### src/rtl/multiply_accumulate_unit_if.sv
// Handshake and operand bundle for the iterative multiply-accumulate unit.
// The master side issues operations; the slave side is the unit itself.
interface multiply_accumulate_unit_if #(
  parameter int unsigned WIDTH = 32
);
  logic               start;
  logic [3:0]         opcode;
  logic [WIDTH-1:0]   a;
  logic [WIDTH-1:0]   b;
  logic [WIDTH-1:0]   c;
  logic [WIDTH-1:0]   d;
  logic               busy;
  logic               done;
  logic [2*WIDTH-1:0] result;
  logic               illegal;

  modport master (
    output start, opcode, a, b, c, d,
    input  busy, done, result, illegal
  );

  modport slave (
    input  start, opcode, a, b, c, d,
    output busy, done, result, illegal
  );
endinterface

### src/rtl/multiply_accumulate_unit.sv
// Iterative shift-add multiply-accumulate unit. It retires STEP multiplier bits per cycle;
// signed forms run on magnitudes and negate the finished product.
module multiply_accumulate_unit #(
  parameter int unsigned WIDTH = 32,
  parameter int unsigned STEP  = 1
) (
  input logic                     clk,
  input logic                     rst,
  multiply_accumulate_unit_if.slave bus
);

  localparam int unsigned NumSteps = WIDTH / STEP;
  localparam int unsigned CntW     = $clog2(NumSteps) + 1;

  typedef enum logic [1:0] {StIdle, StRun, StDone} state_e;

  state_e             state_q, state_d;
  logic [CntW-1:0]    cnt_q, cnt_d;
  logic [2*WIDTH-1:0] pp_q, pp_d;
  logic [WIDTH-1:0]   mcand_q, mcand_d;
  logic [WIDTH-1:0]   mplier_q, mplier_d;
  logic [WIDTH-1:0]   c_q, c_d;
  logic [WIDTH-1:0]   d_q, d_d;
  logic               neg_q, neg_d;
  logic               long_q, long_d;
  logic               acc_q, acc_d;
  logic [2*WIDTH-1:0] result_q, result_d;
  logic               illegal_q, illegal_d;

  logic op_legal, op_signed, op_long, op_acc;

  always_comb begin
    op_legal  = 1'b0;
    op_signed = 1'b0;
    op_long   = 1'b0;
    op_acc    = 1'b0;
    case (bus.opcode)
      4'b0000: op_legal = 1'b1;
      4'b0001: begin op_legal = 1'b1; op_acc = 1'b1; end
      4'b0100: begin op_legal = 1'b1; op_long = 1'b1; end
      4'b0101: begin op_legal = 1'b1; op_long = 1'b1; op_acc = 1'b1; end
      4'b0110: begin op_legal = 1'b1; op_long = 1'b1; op_signed = 1'b1; end
      4'b0111: begin op_legal = 1'b1; op_long = 1'b1; op_signed = 1'b1; op_acc = 1'b1; end
      default: op_legal = 1'b0;
    endcase
  end

  // Magnitude of -2^(WIDTH-1) is 2^(WIDTH-1), which still fits as an unsigned WIDTH-bit value.
  function automatic logic [WIDTH-1:0] magnitude(input logic [WIDTH-1:0] v, input logic sgn);
    return (sgn && v[WIDTH-1]) ? (~v + WIDTH'(1)) : v;
  endfunction

  // One shift-add step: add mcand * (low STEP multiplier bits) into the high half, shift right.
  logic [WIDTH+STEP-1:0]   addend, step_sum;
  logic [2*WIDTH+STEP-1:0] shifted;
  logic [2*WIDTH-1:0]      pp_next, prod, final_res;
  logic [WIDTH-1:0]        short_res;

  always_comb begin
    addend    = (WIDTH+STEP)'(mcand_q) * (WIDTH+STEP)'(mplier_q[STEP-1:0]);
    step_sum  = (WIDTH+STEP)'(pp_q[2*WIDTH-1:WIDTH]) + addend;
    shifted   = {step_sum, pp_q[WIDTH-1:0]};
    pp_next   = shifted[2*WIDTH+STEP-1:STEP];
    prod      = neg_q ? (~pp_next + (2*WIDTH)'(1)) : pp_next;
    short_res = prod[WIDTH-1:0] + (acc_q ? c_q : '0);
    if (long_q) begin
      final_res = prod + (acc_q ? {c_q, d_q} : '0);
    end else begin
      final_res = {{WIDTH{1'b0}}, short_res};
    end
  end

  always_comb begin
    state_d   = state_q;
    cnt_d     = cnt_q;
    pp_d      = pp_q;
    mcand_d   = mcand_q;
    mplier_d  = mplier_q;
    c_d       = c_q;
    d_d       = d_q;
    neg_d     = neg_q;
    long_d    = long_q;
    acc_d     = acc_q;
    result_d  = result_q;
    illegal_d = illegal_q;
    case (state_q)
      StIdle: begin
        if (bus.start) begin
          if (op_legal) begin
            mcand_d  = magnitude(bus.a, op_signed);
            mplier_d = magnitude(bus.b, op_signed);
            neg_d    = op_signed & (bus.a[WIDTH-1] ^ bus.b[WIDTH-1]);
            long_d   = op_long;
            acc_d    = op_acc;
            c_d      = bus.c;
            d_d      = bus.d;
            cnt_d    = '0;
            pp_d     = '0;
            state_d  = StRun;
          end else begin
            result_d  = '0;
            illegal_d = 1'b1;
            state_d   = StDone;
          end
        end
      end
      StRun: begin
        pp_d     = pp_next;
        mplier_d = mplier_q >> STEP;
        cnt_d    = cnt_q + CntW'(1);
        if (cnt_q == CntW'(NumSteps - 1)) begin
          result_d  = final_res;
          illegal_d = 1'b0;
          state_d   = StDone;
        end
      end
      StDone:  state_d = StIdle;
      default: state_d = StIdle;
    endcase
  end

  always_ff @(posedge clk or posedge rst) begin
    if (rst) begin
      state_q   <= StIdle;
      cnt_q     <= '0;
      pp_q      <= '0;
      mcand_q   <= '0;
      mplier_q  <= '0;
      c_q       <= '0;
      d_q       <= '0;
      neg_q     <= 1'b0;
      long_q    <= 1'b0;
      acc_q     <= 1'b0;
      result_q  <= '0;
      illegal_q <= 1'b0;
    end else begin
      state_q   <= state_d;
      cnt_q     <= cnt_d;
      pp_q      <= pp_d;
      mcand_q   <= mcand_d;
      mplier_q  <= mplier_d;
      c_q       <= c_d;
      d_q       <= d_d;
      neg_q     <= neg_d;
      long_q    <= long_d;
      acc_q     <= acc_d;
      result_q  <= result_d;
      illegal_q <= illegal_d;
    end
  end

  assign bus.busy    = (state_q != StIdle);
  assign bus.done    = (state_q == StDone);
  assign bus.result  = result_q;
  assign bus.illegal = illegal_q;

endmodule
### src/flat_wrapper.sv
// flat-port wrapper written by rule: the top's interface ports become plain ports
module multiply_accumulate_unit_flat 
#(
  parameter int unsigned WIDTH = 32,
  parameter int unsigned STEP  = 1
)
  (clk, rst, bus_start, bus_opcode, bus_a, bus_b, bus_c, bus_d, bus_busy, bus_done, bus_result, bus_illegal);
  multiply_accumulate_unit_if #(.WIDTH(WIDTH)) bus_i ();
  input logic clk;
  input logic rst;
  input wire logic [$bits(bus_i.start)-1:0] bus_start;
  input wire logic [$bits(bus_i.opcode)-1:0] bus_opcode;
  input wire logic [$bits(bus_i.a)-1:0] bus_a;
  input wire logic [$bits(bus_i.b)-1:0] bus_b;
  input wire logic [$bits(bus_i.c)-1:0] bus_c;
  input wire logic [$bits(bus_i.d)-1:0] bus_d;
  output wire logic [$bits(bus_i.busy)-1:0] bus_busy;
  output wire logic [$bits(bus_i.done)-1:0] bus_done;
  output wire logic [$bits(bus_i.result)-1:0] bus_result;
  output wire logic [$bits(bus_i.illegal)-1:0] bus_illegal;
  assign bus_i.start = bus_start;
  assign bus_i.opcode = bus_opcode;
  assign bus_i.a = bus_a;
  assign bus_i.b = bus_b;
  assign bus_i.c = bus_c;
  assign bus_i.d = bus_d;
  assign bus_busy = bus_i.busy;
  assign bus_done = bus_i.done;
  assign bus_result = bus_i.result;
  assign bus_illegal = bus_i.illegal;
  multiply_accumulate_unit #(.WIDTH(WIDTH), .STEP(STEP)) u_core (.clk(clk), .rst(rst), .bus(bus_i));
endmodule
### config.mk
export PLATFORM = asap7
export DESIGN_NAME = multiply_accumulate_unit_flat
export DESIGN_NICKNAME = d
export VERILOG_FILES = /design/src/rtl/multiply_accumulate_unit_if.sv /design/src/rtl/multiply_accumulate_unit.sv /design/src/flat_wrapper.sv
export SDC_FILE = /design/constraint.sdc
export NUM_CORES = 1
export LEC_CHECK = 0
export BUFFER_PORTS_ARGS = -buffer_cell BUFx2_ASAP7_75t_R
export CAP_MARGIN = 20
export CORE_MARGIN = 1.2
export CORE_UTILIZATION = 57
export CORNER = BC
export CTS_CLUSTER_SIZE = 28
export DETAILED_ROUTE_END_ITERATION = 10
export GPL_TIMING_DRIVEN = 0
export PLACE_DENSITY = 0.9
export SLEW_MARGIN = 40
export SYNTH_ARGS = -nofsm -noshare
export SYNTH_HDL_FRONTEND = slang
export SYNTH_SLANG_ARGS = --single-unit
### constraint.sdc
# times in ps, capacitances in fF
create_clock -name clk -period 660 [get_ports clk]
set_input_delay 66 -clock clk [delete_from_list [all_inputs] [get_ports clk]]
set_output_delay 66 -clock clk [all_outputs]
set_load 1 [all_outputs]
Word-level counts from Yosys, hierarchy flattened
Index checks and enable logic that the tools add are counted.
- eq/ne operators: 12
- bitwise logic cells: 5
- reductions and logical operators: 14
- multiply operators: 1
- add/sub/neg operators: 7
- muxes and demuxes: 31
- operators by type and width (cell ; count):
    $mux 64 ; 8
    $pmux 64 s2 ; 2
    $mux 32 ; 5
    $add 32x1->32 const B ; 2
    $add 64x1->64 const B ; 1
    $add 64x64->64 ; 1
    $not 32->32 ; 2
    $not 64->64 ; 1
    $pmux 32 s2 ; 1
    $add 32x33->33 ; 1
    $mul 32x1->33 ; 1
    $add 32x32->32 ; 1
    $eq 4x3->1 const B ; 4
    $mux 6 ; 2
    $pmux 6 s2 ; 1
    $mux 1 ; 7
    $add 6x1->6 const B ; 1
    $eq 6x5->1 const B ; 1
    $mux 2 ; 3
    $reduce_and 3->1 ; 2
    $reduce_or 6->1 ; 1
    $eq 4x1->1 const B ; 1
    $logic_not 4->1 ; 1
    $ne 2x1->1 const B ; 2
    other kinds (15) ; 18
- input bits: 135
- register bits: 268

Logic depth before layout (Yosys ltp)
Gate-level depths: netlist (run 1).
- word-level depth: 9
- gate-level depth with buffers: 31

Worst setup path before layout (run 1)
No wires, ideal clock.
- kind: register to register
- from: register u_core.mplier_q[0]
- to: register u_core.result_q[63], in the netlist u_core.bus.result[63]
- library setup time: 15.7 ps
- slack: -38.8 ps
- period minus slack after synthesis: 698.8 ps
- buffers on the path: 8
- arrival time: 683.1 ps
- stages on the path, launching flop included: 31
- path through: DFFASRHQNx1 -> BUFx6f -> BUFx6f -> BUFx6f -> BUFx3 -> BUFx2 -> BUFx3 -> BUFx2 -> NOR2x1 -> FAx1 -> OR4x1 -> OA21x2 -> AO32x1 -> AO221x1 -> BUFx3 -> AO21x1 -> OA221x2 -> OR2x2 -> MAJx2 -> OA21x2 -> FAx1 -> INVx1 -> AND5x1 -> AO211x2 -> NAND2x1 -> NAND2x1 -> NOR2x1 -> AOI221x1 -> OAI21x1 -> XNOR2x2 -> OAI22x1
- cells in the longest elaborated chain, start to end: 9
- RTL lines (item ; RTL line ; source):
    from (decl) ; multiply_accumulate_unit.sv:21 ; logic [WIDTH-1:0] mplier_q, mplier_d;
    from (signal assigned) ; multiply_accumulate_unit.sv:141 ; mplier_q <= mplier_d;
    $mul 32x1->33 * ; multiply_accumulate_unit.sv:60 ; addend = (WIDTH+STEP)'(mcand_q) * (WIDTH+STEP)'(mplier_q[STEP-1:0]);
    $add 32x33->33 * ; multiply_accumulate_unit.sv:61 ; step_sum = (WIDTH+STEP)'(pp_q[2*WIDTH-1:WIDTH]) + addend;
    $not 64->64 ; multiply_accumulate_unit.sv:64 ; prod = neg_q ? (~pp_next + (2*WIDTH)'(1)) : pp_next;
    $add 64x1->64 ; multiply_accumulate_unit.sv:64 ;
    $mux 64 * ; multiply_accumulate_unit.sv:64 ;
    $add 64x64->64 * ; multiply_accumulate_unit.sv:67 ; final_res = prod + (acc_q ? {c_q, d_q} : '0);
    $mux 64 * ; multiply_accumulate_unit.sv:66 ; if (long_q) begin
    $mux 64 * ; multiply_accumulate_unit.sv:111 ; if (cnt_q == CntW'(NumSteps - 1)) begin
    $pmux 64 s2 * ; multiply_accumulate_unit.sv:86 ; case (state_q)
    to (signal assigned) ; multiply_accumulate_unit.sv:147 ; result_q <= result_d;
    to (decl) ; multiply_accumulate_unit.sv:27 ; logic [2*WIDTH-1:0] result_q, result_d;
Every way passes the cells marked *; elsewhere a longest branch is shown, timed or not. The select of a mux whose other input is x is not followed.
A chain may end at the register's enable or synchronous reset.

Worst setup path in the final report (run 1)
- from: register u_core.mplier_q[0]
- to: register u_core.result_q[59], in the netlist u_core.bus.result[59]
The elaborated chain is that of the path after synthesis.

==> results of run 1 <==
## logic make-up (layout without fill, tap and decap cells)
group | Yosys count | count (layout)
XOR/XNOR | 337 | 337
AND/OR/NAND/NOR | 1196 | 1196
flip-flops | 267 | 267
adder cells (fa/ha/maj) | 91 | 91
other | 1 | 267
buffers and inverters | 446 | 693
AO/OA/AOI/OAI | 908 | 908
## power by group through the flow
stage,sequential (mW),combinational [mW],clock [mW]
detailed placement,1.03,6.38,0
global route,1.04,6.68,0.528
floorplan,1.00,5.69,0
finish,1.03,6.52,0.510
CTS,1.02,6.40,0.510
global placement,1.05,6.31,0
## synthesized netlist by cell type, types with 37 or more instances
library cell             number  share of area
XNOR2x2_ASAP7_75t_R         269           0.10
DFFASRHQNx1_ASAP7_75t_R     267           0.24
INVx1_ASAP7_75t_R           223          0.023
OA21x2_ASAP7_75t_R          216          0.052
NAND2x1_ASAP7_75t_R         211          0.044
BUFx2_ASAP7_75t_R           201          0.035
AO21x1_ASAP7_75t_R          158          0.033
OR2x2_ASAP7_75t_R           149          0.031
OR3x1_ASAP7_75t_R           149          0.031
NOR2x1_ASAP7_75t_R          148          0.031
AND2x2_ASAP7_75t_R          141          0.029
AND3x1_ASAP7_75t_R          109          0.022
OAI22x1_ASAP7_75t_R         108          0.037
MAJx2_ASAP7_75t_R            85          0.026
OR4x1_ASAP7_75t_R            75          0.018
OAI21x1_ASAP7_75t_R          72          0.020
AND4x1_ASAP7_75t_R           70          0.017
AOI21x1_ASAP7_75t_R          65          0.018
XOR2x2_ASAP7_75t_R           65          0.025
OA211x2_ASAP7_75t_R          52          0.014
NAND3x1_ASAP7_75t_R          39          0.015
AO32x1_ASAP7_75t_R           37          0.010
## layer usage
layer  wire, um  vias up
M1            -    12410
M3         5546     3196
M7            0        -
M6            0        0
M4         1666      342
M2         3560    18880
M5          408        0
## critical path: stages (launching register included)
cell and delay [ps]:
DFFASRHQNx1_ASAP7_75t_R 43, BUFx6f_ASAP7_75t_R 18, BUFx6f_ASAP7_75t_R 21, NOR3x1_ASAP7_75t_R 38, FAx1_ASAP7_75t_R 45, OA21x2_ASAP7_75t_R 28
OA21x2_ASAP7_75t_R 16, AO32x1_ASAP7_75t_R 26, BUFx4f_ASAP7_75t_R 23, AOI211x1_ASAP7_75t_R 21, OR4x2_ASAP7_75t_R 46, NAND2x2_ASAP7_75t_R 18
AND5x1_ASAP7_75t_R 32, AND4x2_ASAP7_75t_R 36, NOR3x1_ASAP7_75t_R 18, OR4x1_ASAP7_75t_R 36, OR5x1_ASAP7_75t_R 37, AO31x2_ASAP7_75t_R 19
AO21x1_ASAP7_75t_R 19, AND2x2_ASAP7_75t_R 20, OAI22x1_ASAP7_75t_R 12, XNOR2x2_ASAP7_75t_R 27, OAI22x1_ASAP7_75t_R 11
## per-stage QoR
stage	std cells	power (mW)	setup TNS, ps	hold slack, ps
global placement	3963	7.358	-14082	38.22
floorplan	3512	6.694	0	36.79
CTS	4001	7.937	0	5.708
detailed placement	3970	7.417	-606.4	38.44
finish	4010	8.056	0	7.050
global route	4010	8.246	-0.8020	5.283
## flip-flops by register name, summed over array words and instances, names as in the netlist
| signal | cells |
|---|---|
| u_core.pp_q | 63 |
| u_core.c_q | 32 |
| u_core.bus.result | 64 |
| u_core.mcand_q | 32 |
| u_core.cnt_q | 6 |
| u_core.acc_q | 1 |
| u_core.long_q | 1 |
| u_core.d_q | 32 |
| u_core.bus.illegal | 1 |
| u_core.state_q | 2 |
| u_core.mplier_q | 32 |
| u_core.neg_q | 1 |
## worst paths after layout
kind,slack (ps),to,cells past startpoint
max,6,u_core.bus.result[59],22
max in group asynchronous,507,u_core.c_q[18],5
max reg2reg,6,u_core.bus.result[59],22
min reg2reg,39,u_core.bus.result[58],1
min,7,u_core.d_q[6],2
min in group asynchronous,9,u_core.mplier_q[23],2
## area by class of cell
cell class	instances	area [um2]	share of cell area
multi-input combinational	2532	296.7	0.6326
sequential	267	101.2	0.2158
timing repair buffer	226	18.50	0.03946
buffer	214	16.49	0.03516
tie	267	11.68	0.02490
inverter	224	9.842	0.02099
tap	251	7.319	0.01561
clock buffer	24	6.211	0.01325
clock inverter	5	1.021	0.002176
## repair_timing
item	4_1_cts	5_1_grt
endpoints found under the setup margin	15	9
gates cloned	1	0
pin swaps	7	10
gates resized for setup	10	4
setup buffers	7	11
==> flow_results.xml, run 1 <==
<?xml version="1.0" encoding="UTF-8"?>
<metrics>
  <group name="clocking">
    <metric name="cts_tree" unit="">built</metric>
    <metric name="clockBufferDepth" unit="">3</metric>
    <metric name="post_cts_hold_buffer_count" unit="">0</metric>
    <metric name="clock_tree.htree_level_count" unit="">1</metric>
    <metric name="cts.root.buffer_cell" unit="">BUFx8_ASAP7_75t_R</metric>
    <metric name="cts.sink_count" unit="">267</metric>
    <metric name="cts.clk_slew.worst_paths" unit="ps">15</metric>
    <metric name="cts_buf_count" unit="">17</metric>
    <metric name="clk_latency" unit="ps">72</metric>
  </group>
  <group name="power">
    <metric name="p_int" unit="mW">4.137</metric>
    <metric name="powerDensity" unit="nW/um2">17180</metric>
    <metric name="worst_ir_drop_vdd" unit="uV">8885</metric>
    <metric name="logic_pwr_share" unit="">0.809</metric>
    <metric name="swShare" unit="">0.4864</metric>
    <metric name="share_clk_of_total_power" unit="">0.063</metric>
    <metric name="power.share.sequential" unit="">0.128</metric>
    <metric name="net-switching-power" unit="mW">3.918</metric>
    <metric name="static-leakage-power" unit="nW">296.2</metric>
  </group>
  <group name="cells_and_area">
    <metric name="synthToLayoutAreaGrowth" unit="%">10.57</metric>
    <metric name="fill_cells" unit="">3734</metric>
    <metric name="finalInstanceArea" unit="um2">468.9</metric>
    <metric name="mostFrequentLayoutCells" unit="">BUFx2_ASAP7_75t_R, XNOR2x2_ASAP7_75t_R, DFFASRHQNx1_ASAP7_75t_R, TIEHIx1_ASAP7_75t_R, INVx1_ASAP7_75t_R</metric>
    <metric name="ant_diodes" unit="">0</metric>
    <metric name="nNetsFinal" unit="">3890</metric>
    <metric name="final_util" unit="">0.6382</metric>
    <metric name="layout-drive-gt1-share" unit="">0.4243</metric>
    <metric name="layout.cells.most_common" unit="">BUFx2_ASAP7_75t_R</metric>
  </group>
  <group name="sta">
    <metric name="fin_crit" unit="ps">653.7</metric>
    <metric name="worst_case_headroom_to_the_max_slew_limit" unit="">0.5528</metric>
    <metric name="report.final.slew_viol_count" unit="">0</metric>
    <metric name="period_share" unit="">0.9904</metric>
    <metric name="skew" unit="ps">7.889</metric>
    <metric name="tightestPinTransition" unit="ps">143.1</metric>
    <metric name="timing.final.ws_setup" unit="ps">6.326</metric>
    <metric name="final-hold-violation-count" unit="">0</metric>
    <metric name="report.final.setup_viol" unit="">0</metric>
    <metric name="max_freq" unit="GHz">1.530</metric>
  </group>
  <group name="synthesis">
    <metric name="ys_ff_latch" unit="">267</metric>
    <metric name="share_of_flip_flops_with_an_asynchronous_set_or_reset" unit="">1.000</metric>
    <metric name="seq_area_frac_synth" unit="">0.2386</metric>
    <metric name="share_of_the_synthesized_area_in_compound_gates_ao_oa_aoi_oai" unit="">0.2707</metric>
    <metric name="yosysUniqueCellTypes" unit="">53</metric>
    <metric name="synth-adder-area-share" unit="">0.02919</metric>
    <metric name="synthSimpleGateAreaFrac" unit="">0.2709</metric>
    <metric name="yosys_warnings" unit="">1</metric>
    <metric name="combinational_family_with_the_most_area_after_synthesis" unit="">simple AND/OR/NAND/NOR gates</metric>
    <metric name="post_synth_instance_area" unit="um2">424.1</metric>
    <metric name="synthCells" unit="">3246</metric>
    <metric name="xor_xnor_fraction_of_synth_area" unit="">0.1275</metric>
    <metric name="dominantRegCellSynth" unit="">DFFASRHQNx1_ASAP7_75t_R</metric>
    <metric name="postSynthAreaPerCell" unit="um2">0.1307</metric>
  </group>
  <group name="critical_path">
    <metric name="crit_path_max_fanout" unit="">29</metric>
    <metric name="beginning_of_the_worst_register_to_register_path" unit="">u_core.mplier_q[0]</metric>
    <metric name="endpoint_kind" unit="">flip-flop</metric>
    <metric name="criticalPathCategory" unit="">reg2reg</metric>
    <metric name="cp_startpoint_kind" unit="">flip-flop</metric>
    <metric name="worstPathArrival" unit="ps">705</metric>
    <metric name="worst_ep_required_time" unit="ps">711</metric>
    <metric name="critPathLaunch" unit="">u_core.mplier_q[0]</metric>
  </group>
  <group name="drt">
    <metric name="antenna_violating_nets_post_route" unit="">0</metric>
    <metric name="detailedRoute.firstPassIterationCount" unit="">6</metric>
    <metric name="post_drt_via_cell_ratio" unit="">8.685</metric>
    <metric name="finalWirelength" unit="um">11180</metric>
    <metric name="route.detailed.drc" unit="">0</metric>
    <metric name="dr.first_iter.drc_count" unit="">884</metric>
    <metric name="detailroute.via_count" unit="">34830</metric>
    <metric name="wl_per_cell" unit="um">2.789</metric>
  </group>
  <group name="global_routing">
    <metric name="grt.total_usage" unit="">0.1449</metric>
    <metric name="globalRoute.busiestLayer" unit="">M2</metric>
    <metric name="global_route.usage.m3" unit="">0.3023</metric>
    <metric name="first_global_vias" unit="">29310</metric>
    <metric name="global_route.overflow_total" unit="">0</metric>
    <metric name="global_route.usage.m2" unit="">0.3363</metric>
    <metric name="m4_usage" unit="">0.03386</metric>
    <metric name="maximum_number_of_pins_on_one_net_before_global_route_repair" unit="">40</metric>
    <metric name="grt_pass1_wl" unit="um">16530</metric>
  </group>
  <group name="die">
    <metric name="ios" unit="">202</metric>
    <metric name="floorplan.rows" unit="">100</metric>
    <metric name="dieWidth" unit="um">29.68</metric>
    <metric name="coreArea" unit="um2">734.8</metric>
    <metric name="starting_utilization_of_the_core_area" unit="">0.5772</metric>
    <metric name="die_h" unit="um">29.68</metric>
    <metric name="fp.dieArea" unit="um2">880.7</metric>
  </group>
  <group name="placed_design">
    <metric name="placed_area" unit="um2">460.3</metric>
    <metric name="port_buffers" unit="">200</metric>
    <metric name="place.detailed.hpwl" unit="um">9243</metric>
    <metric name="routabilityCongestion" unit="">0.6632</metric>
    <metric name="detailedPlace.worstSlack" unit="ps">-85.91</metric>
  </group>
  <group name="worst_hold_path">
    <metric name="timing.hold.worst.start" unit="">bus_d[6]</metric>
    <metric name="hold_path.class" unit="">in2reg</metric>
  </group>
  <group name="outcome">
    <metric name="run_status" unit="">finished, final reports clean</metric>
  </group>
  <group name="job">
    <metric name="drv_cap" unit="">0</metric>
  </group>
</metrics>
No activity file was read; power rests on OpenSTA's default activity.
==> run 2, diff against run 1 <==
- ABC_AREA: not set -> 1
- PLACE_DENSITY: 0.9 -> 0.91
==> run 2 against run 1 <==
Effect of this change: combinational power is 29% lower; cell area is 4.6% lower; flip-flop and latch count stayed put; worst setup slack better by 36 ps; power is 24% lower; sequential power is 4% lower; clock-buffer cell count is 1 lower; area after synthesis is 4.7% lower; clock skew is 1.1 ps higher; fmax is 5.9% higher; critical endpoint is now u_core.bus.result[63].
==> flow_results.xml, run 2 <==
<?xml version="1.0" encoding="UTF-8"?>
<metrics>
  <group name="outcome">
    <metric name="run_status" unit="">finished, final reports clean</metric>
  </group>
  <group name="sta">
    <metric name="report.final.slew_viol_count" unit="">0</metric>
    <metric name="final-hold-violation-count" unit="">0</metric>
    <metric name="max_freq" unit="GHz">1.620</metric>
    <metric name="finalHoldWorstSlack" unit="ps">5.556</metric>
    <metric name="grt_setup_unrepaired" unit="">no</metric>
    <metric name="tightestPinTransition" unit="ps">137.2</metric>
    <metric name="period_share" unit="">0.9353</metric>
    <metric name="fin_crit" unit="ps">617.3</metric>
    <metric name="report.final.setup_viol" unit="">0</metric>
    <metric name="skew" unit="ps">8.958</metric>
    <metric name="worst_case_headroom_to_the_max_slew_limit" unit="">0.5714</metric>
    <metric name="timing.final.ws_setup" unit="ps">42.72</metric>
  </group>
  <group name="synthesis">
    <metric name="dominantRegCellSynth" unit="">DFFASRHQNx1_ASAP7_75t_R</metric>
    <metric name="yosysMostFrequentCell" unit="">INVx1_ASAP7_75t_R</metric>
    <metric name="postSynthAreaPerCell" unit="um2">0.1173</metric>
    <metric name="synth.largest_area_cell" unit="">DFFASRHQNx1_ASAP7_75t_R</metric>
    <metric name="ys_ff_latch" unit="">267</metric>
    <metric name="synth_top_cells_by_area" unit="">DFFASRHQNx1_ASAP7_75t_R, NOR2x1_ASAP7_75t_R, NAND2x1_ASAP7_75t_R</metric>
    <metric name="synthDominantCellAreaShare" unit="">0.2503</metric>
    <metric name="synthCells" unit="">3447</metric>
    <metric name="synth.top_cells.by_count" unit="">INVx1_ASAP7_75t_R, NOR2x1_ASAP7_75t_R, NAND2x1_ASAP7_75t_R</metric>
    <metric name="share_of_flip_flops_with_an_asynchronous_set_or_reset" unit="">1.000</metric>
    <metric name="seq_area_frac_synth" unit="">0.2503</metric>
    <metric name="yosysUniqueCellTypes" unit="">47</metric>
    <metric name="yosys_warnings" unit="">1</metric>
    <metric name="post_synth_instance_area" unit="um2">404.4</metric>
  </group>
  <group name="placed_design">
    <metric name="dp_cells" unit="">4168</metric>
    <metric name="place.detailed.hpwl" unit="um">8429</metric>
    <metric name="port_buffers" unit="">201</metric>
    <metric name="routabilityCongestion" unit="">0.6280</metric>
    <metric name="detailedPlace.worstSlack" unit="ps">55.35</metric>
  </group>
  <group name="drt">
    <metric name="detailedRoute.firstPassIterationCount" unit="">4</metric>
    <metric name="wl_per_cell" unit="um">2.339</metric>
    <metric name="post_drt_via_cell_ratio" unit="">7.529</metric>
    <metric name="antenna_violating_nets_post_route" unit="">0</metric>
    <metric name="finalWirelength" unit="um">9816</metric>
    <metric name="detailroute.via_count" unit="">31590</metric>
    <metric name="route.detailed.drc" unit="">0</metric>
    <metric name="dr.first_iter.drc_count" unit="">710</metric>
  </group>
  <group name="die">
    <metric name="ios" unit="">202</metric>
    <metric name="coreArea" unit="um2">703.0</metric>
    <metric name="dieWidth" unit="um">29.04</metric>
    <metric name="starting_utilization_of_the_core_area" unit="">0.5752</metric>
    <metric name="fp.dieArea" unit="um2">843.0</metric>
    <metric name="die_h" unit="um">29.04</metric>
    <metric name="floorplan.rows" unit="">98</metric>
  </group>
  <group name="clocking">
    <metric name="clockBufferDepth" unit="">3</metric>
    <metric name="cts_setup_buffers" unit="">0</metric>
    <metric name="cts.root.buffer_cell" unit="">BUFx8_ASAP7_75t_R</metric>
    <metric name="cts_tree" unit="">built</metric>
    <metric name="cts_buf_count" unit="">16</metric>
    <metric name="cts_resized" unit="">0</metric>
    <metric name="clk_latency" unit="ps">71</metric>
    <metric name="cts.sink_count" unit="">267</metric>
    <metric name="cts.clk_slew.worst_paths" unit="ps">17</metric>
    <metric name="clock_tree.htree_level_count" unit="">1</metric>
    <metric name="post_cts_hold_buffer_count" unit="">1</metric>
  </group>
  <group name="global_routing">
    <metric name="grt_pass1_wl" unit="um">14830</metric>
    <metric name="global_route.overflow_total" unit="">0</metric>
    <metric name="maximum_number_of_pins_on_one_net_before_global_route_repair" unit="">40</metric>
    <metric name="grt.total_usage" unit="">0.1379</metric>
    <metric name="first_global_vias" unit="">27820</metric>
  </group>
  <group name="cells_and_area">
    <metric name="layout.cells.most_common" unit="">INVx1_ASAP7_75t_R</metric>
    <metric name="layout-drive-gt1-share" unit="">0.2129</metric>
    <metric name="largest_reg_flops" unit="">64</metric>
    <metric name="synthToLayoutAreaGrowth" unit="%">10.63</metric>
    <metric name="stdcell_count" unit="">4196</metric>
    <metric name="mostFrequentLayoutCells" unit="">INVx1_ASAP7_75t_R, NOR2x1_ASAP7_75t_R, NAND2x1_ASAP7_75t_R</metric>
    <metric name="ant_diodes" unit="">0</metric>
    <metric name="nNetsFinal" unit="">4082</metric>
  </group>
  <group name="critical_path">
    <metric name="crit_path_max_fanout" unit="">10</metric>
    <metric name="worst_ep_required_time" unit="ps">711</metric>
    <metric name="criticalPathCategory" unit="">reg2reg</metric>
    <metric name="worstPathArrival" unit="ps">669</metric>
    <metric name="endpoint_kind" unit="">flip-flop</metric>
    <metric name="cp_startpoint_kind" unit="">flip-flop</metric>
  </group>
  <group name="power">
    <metric name="static-leakage-power" unit="nW">259.3</metric>
    <metric name="powerDensity" unit="nW/um2">13600</metric>
    <metric name="worst_ir_drop_vdd" unit="uV">6096</metric>
    <metric name="total_power" unit="mW">6.084</metric>
  </group>
  <group name="job">
    <metric name="drv_cap" unit="">0</metric>
  </group>
  <group name="worst_hold_path">
    <metric name="hold_path.class" unit="">in2async</metric>
  </group>
</metrics>
[run 2: changes by cell type in the layout (fill, tap and decap cells not counted), moves of 94 or more]
cell / change
INVx1_ASAP7_75t_R: +299
NAND2x1_ASAP7_75t_R: +207
AOI21x1_ASAP7_75t_R: +193
OAI21x1_ASAP7_75t_R: +178
OR2x2_ASAP7_75t_R: -134
OR3x1_ASAP7_75t_R: -138
XNOR2x2_ASAP7_75t_R: -229
NOR2x1_ASAP7_75t_R: +366
XOR2x2_ASAP7_75t_R: +105
OA21x2_ASAP7_75t_R: -161
BUFx2_ASAP7_75t_R: -94
[run 2: logic make-up (layout without fill, tap and decap cells)]
group	Yosys count	count (layout)	synth area share
AND/OR/NAND/NOR	1312	1312	0.3078
AO/OA/AOI/OAI	987	987	0.2702
buffers and inverters	653	890	0.08145
flip-flops	267	267	0.2503
XOR/XNOR	213	213	0.08459
adder cells (fa/ha/maj)	14	14	0.005625
other	1	267	0.0001082
[run 2: metal layers]
metal  routed length [um]  share of wire  track usage
M2                   3253           0.33       0.3363
M7                      0              0            0
M5                    238          0.024      0.02084
M3                   4773           0.49       0.2818
M4                   1550           0.16      0.03293
M6                      0              0            0
[run 2: power breakdown]
group | total [mW] | leakage [nW] | switching [mW] | internal, mW
Combinational | 4.60 | 224 | 2.91 | 1.69
Sequential | 0.988 | 28.9 | 0.210 | 0.778
Clock | 0.497 | 6.48 | 0.227 | 0.270
[run 2: area by class of cell]
cell class,count,area (um2)
Tie cell,267,11.68
Clock buffer,23,6.240
Multi-Input combinational cell,2526,270.2
Timing Repair Buffer,210,17.29
Sequential cell,267,101.2
Inverter,546,24.29
Fill cell,3549,255.6
Tap cell,246,7.173
Buffer,107,8.675
Clock inverter,4,0.6124
[run 2: final timing paths]
kind | startpoint | to | slack [ps] | cells after the start
hold reg to reg | u_core.bus.result[23] | u_core.bus.result[23] | 39 | 1
hold / removal | rst | u_core.d_q[4] | 6 | 3
max in group asynchronous | rst | u_core.bus.result[62] | 523 | 6
setup reg to reg | u_core.mplier_q[0] | u_core.bus.result[63] | 43 | 27
setup / recovery | u_core.mplier_q[0] | u_core.bus.result[63] | 43 | 27
min in group clk | bus_d[4] | u_core.d_q[4] | 6 | 2
[run 2: critical path, cell delays in order, from the launching register on]
cell and delay, ps:
DFFASRHQNx1_ASAP7_75t_R 61, BUFx12f_ASAP7_75t_R 23, BUFx12f_ASAP7_75t_R 17, NOR3x2_ASAP7_75t_R 17, FAx1_ASAP7_75t_R 22, INVx1_ASAP7_75t_R 16, NAND3x1_ASAP7_75t_R 21, OAI21x1_ASAP7_75t_R 17
AOI21x1_ASAP7_75t_R 15, OAI21x1_ASAP7_75t_R 16, AOI21x1_ASAP7_75t_R 19, OAI21x1_ASAP7_75t_R 15, AND2x2_ASAP7_75t_R 19, INVx1_ASAP7_75t_R 7, AOI21x1_ASAP7_75t_R 9, INVx1_ASAP7_75t_R 12
FAx1_ASAP7_75t_R 98, INVx1_ASAP7_75t_R 41, AOI21x1_ASAP7_75t_R 22, NOR3x1_ASAP7_75t_R 13, OAI21x1_ASAP7_75t_R 12, NAND2x1_ASAP7_75t_R 18, NOR2x1_ASAP7_75t_R 20, AOI21x1_ASAP7_75t_R 14
OAI21x1_ASAP7_75t_R 15, OAI21x1_ASAP7_75t_R 13, NAND2x1_ASAP7_75t_R 9, OAI21x1_ASAP7_75t_R 9
[run 2: per-stage QoR]
| stage | setup TNS (ps) | utilization | area (um2) |
|---|---|---|---|
| 2_1_floorplan | 0 | - | 416.0 |
| 3_3_place_gp | -11439 | 0.6228 | 437.8 |
| 3_5_place_dp | 0 | 0.6265 | 440.4 |
| 4_1_cts | 0 | 0.6364 | 447.4 |
| 5_1_grt | 0 | 0.6364 | 447.4 |
| 6_report | 0 | 0.6364 | 447.4 |
==> run 3, diff against run 2 <==
--- a/config.mk
+++ b/config.mk
@@ -16,4 +16,5 @@
 export GPL_TIMING_DRIVEN = 0
 export PLACE_DENSITY = 0.91
+export SKIP_CTS_REPAIR_TIMING = 1
 export SLEW_MARGIN = 40
 export SYNTH_ARGS = -nofsm -noshare
==> constraint.sdc (replaced) <==
# times in ps, capacitances in fF
create_clock -name clk -period 660 [get_ports clk]
set_input_delay 132 -clock clk [delete_from_list [all_inputs] [get_ports clk]]
set_output_delay 132 -clock clk [all_outputs]
set_load 1 [all_outputs]
==> run 3 against run 2 <==
Effect of this change: power hardly changed; combinational power hardly changed; worst setup slack got worse by 1.1 ps; clock-buffer cell count did not move; non-clock buffer count down 1; critical path depth did not move; critical endpoint unchanged; die area unchanged; via count fell by 0.10%; fmax down 0.17%; first-iteration DRC count rose by 0.56%.
==> flow_results.xml, run 3 (synthesis results as in run 2) <==
<?xml version="1.0" encoding="UTF-8"?>
<metrics>
  <group name="power">
    <metric name="total_power" unit="mW">6.080</metric>
    <metric name="powerDensity" unit="nW/um2">13590</metric>
    <metric name="static-leakage-power" unit="nW">259.2</metric>
    <metric name="worst_ir_drop_vdd" unit="uV">6079</metric>
  </group>
  <group name="global_routing">
    <metric name="grt_pass1_wl" unit="um">14820</metric>
    <metric name="grt.total_usage" unit="">0.1378</metric>
    <metric name="first_global_vias" unit="">27810</metric>
    <metric name="global_route.overflow_total" unit="">0</metric>
    <metric name="maximum_number_of_pins_on_one_net_before_global_route_repair" unit="">40</metric>
  </group>
  <group name="drt">
    <metric name="detailedRoute.firstPassIterationCount" unit="">4</metric>
    <metric name="wl_per_cell" unit="um">2.338</metric>
    <metric name="detailroute.via_count" unit="">31560</metric>
    <metric name="finalWirelength" unit="um">9807</metric>
    <metric name="post_drt_via_cell_ratio" unit="">7.523</metric>
    <metric name="dr.first_iter.drc_count" unit="">714</metric>
    <metric name="m2_length" unit="um">3244</metric>
    <metric name="route.detailed.drc" unit="">0</metric>
    <metric name="m4_wirelength" unit="um">1552</metric>
    <metric name="antenna_violating_nets_post_route" unit="">0</metric>
    <metric name="detailroute.wirelength.m3" unit="um">4763</metric>
  </group>
  <group name="job">
    <metric name="drv_cap" unit="">0</metric>
  </group>
  <group name="critical_path">
    <metric name="cpMaxStageDelayCell" unit="">FAx1_ASAP7_75t_R</metric>
    <metric name="worst_ep_required_time" unit="ps">712</metric>
    <metric name="worstPathArrival" unit="ps">670</metric>
    <metric name="crit_path_max_fanout" unit="">10</metric>
    <metric name="endpoint_kind" unit="">flip-flop</metric>
    <metric name="cpPeakStageDelay" unit="ps">98</metric>
    <metric name="criticalPathCategory" unit="">reg2reg</metric>
    <metric name="crit_top_cell" unit="">OAI21x1_ASAP7_75t_R</metric>
    <metric name="beginning_of_the_worst_register_to_register_path" unit="">u_core.mplier_q[0]</metric>
    <metric name="cp_startpoint_kind" unit="">flip-flop</metric>
    <metric name="critPathLaunch" unit="">u_core.mplier_q[0]</metric>
  </group>
  <group name="sta">
    <metric name="final-hold-violation-count" unit="">0</metric>
    <metric name="grt_setup_unrepaired" unit="">no</metric>
    <metric name="tightestPinTransition" unit="ps">137.2</metric>
    <metric name="worst_case_headroom_to_the_max_slew_limit" unit="">0.5713</metric>
    <metric name="period_share" unit="">0.9369</metric>
    <metric name="fin_crit" unit="ps">618.3</metric>
    <metric name="report.final.setup_viol" unit="">0</metric>
    <metric name="report.final.slew_viol_count" unit="">0</metric>
    <metric name="max_freq" unit="GHz">1.617</metric>
    <metric name="setup_total_negative_slack" unit="ps">0</metric>
    <metric name="skew" unit="ps">8.457</metric>
  </group>
  <group name="worst_hold_path">
    <metric name="hold_path.class" unit="">reg2reg</metric>
    <metric name="timing.hold.worst.start" unit="">u_core.bus.result[23]</metric>
  </group>
  <group name="clocking">
    <metric name="clockBufferDepth" unit="">3</metric>
    <metric name="cts.root.buffer_cell" unit="">BUFx8_ASAP7_75t_R</metric>
    <metric name="cts_tree" unit="">built</metric>
    <metric name="cts_buf_count" unit="">16</metric>
    <metric name="clock_tree.htree_level_count" unit="">1</metric>
    <metric name="cts.sink_count" unit="">267</metric>
    <metric name="cts.clk_slew.worst_paths" unit="ps">15</metric>
    <metric name="clk_latency" unit="ps">70</metric>
  </group>
  <group name="die">
    <metric name="starting_utilization_of_the_core_area" unit="">0.5752</metric>
    <metric name="coreArea" unit="um2">703.0</metric>
    <metric name="ios" unit="">202</metric>
    <metric name="fp.dieArea" unit="um2">843.0</metric>
    <metric name="dieWidth" unit="um">29.04</metric>
    <metric name="die_h" unit="um">29.04</metric>
    <metric name="floorplan.rows" unit="">98</metric>
  </group>
  <group name="outcome">
    <metric name="run_status" unit="">finished, final reports clean</metric>
  </group>
  <group name="placed_design">
    <metric name="port_buffers" unit="">201</metric>
    <metric name="placed_area" unit="um2">440.4</metric>
    <metric name="place.detailed.hpwl" unit="um">8429</metric>
    <metric name="routabilityCongestion" unit="">0.6280</metric>
  </group>
  <group name="cells_and_area">
    <metric name="synthToLayoutAreaGrowth" unit="%">10.61</metric>
    <metric name="nNetsFinal" unit="">4081</metric>
    <metric name="mostFrequentLayoutCells" unit="">INVx1_ASAP7_75t_R, NOR2x1_ASAP7_75t_R, NAND2x1_ASAP7_75t_R</metric>
    <metric name="largest_reg_flops" unit="">64</metric>
    <metric name="layout-drive-gt1-share" unit="">0.2127</metric>
    <metric name="layout.cells.most_common" unit="">INVx1_ASAP7_75t_R</metric>
    <metric name="finalInstanceArea" unit="um2">447.3</metric>
    <metric name="ant_diodes" unit="">0</metric>
  </group>
</metrics>
-- run 3: cell count changes in the layout (fill, tap and decap cells not counted) --
cell,delta
BUFx2_ASAP7_75t_R,-1
-- run 3: area by class of cell --
class | instances | area (um2)
Buffer | 107 | 8.675
Inverter | 546 | 24.29
Timing Repair Buffer | 209 | 17.22
Sequential cell | 267 | 101.2
Fill cell | 3547 | 255.7
Multi-Input combinational cell | 2526 | 270.2
Clock inverter | 4 | 0.6124
Tie cell | 267 | 11.68
Tap cell | 246 | 7.173
Clock buffer | 23 | 6.240
-- run 3: routing by layer --
metal | global-route usage | vias up
M3 | 0.2817 | 2516
M7 | 0 | -
M5 | 0.02084 | 2
M4 | 0.03293 | 181
M2 | 0.3363 | 16950
M1 | - | 11910
M6 | 0 | 0
-- run 3: worst paths after layout --
path                                          to  slack [ps]  cells after the start
setup / recovery           u_core.bus.result[63]          42                     27
hold / removal             u_core.bus.result[23]          39                      1
setup reg to reg           u_core.bus.result[63]          42                     27
hold reg to reg            u_core.bus.result[23]          39                      1
max in group asynchronous  u_core.bus.result[62]         475                      5
min in group asynchronous          u_core.d_q[4]          60                      2
-- run 3: worst max-delay path: cells and delay by family, from the launching register on --
family / cells / cell delay [ps]
adders and majority gates: 2 / 120
AOI/OAI and AO/OA: 12 / 176
DFF: 1 / 62
buffers and inverters: 6 / 116
and+or+nand+nor: 7 / 118
-- run 3: report_power, final --
part / leakage (nW) / internal [mW] / total (mW) / switching, mW
combinational: 224 / 1.69 / 4.59 / 2.90
clock: 6.48 / 0.270 / 0.497 / 0.228
sequential: 28.9 / 0.778 / 0.988 / 0.210
-- run 3: metrics by stage --
step / std cells / hold WS [ps] / utilization / setup slack [ps]
2_1_floorplan: 3713 / 36.85 / - / 19.29
3_3_place_gp: 4160 / 39.01 / 0.6228 / -135.3
3_5_place_dp: 4168 / 38.62 / 0.6265 / 55.35
4_1_cts: 4195 / 38.76 / 0.6363 / 50.40
5_1_grt: 4195 / 39.57 / 0.6363 / 27.35
6_report: 4195 / 38.59 / 0.6363 / 41.65
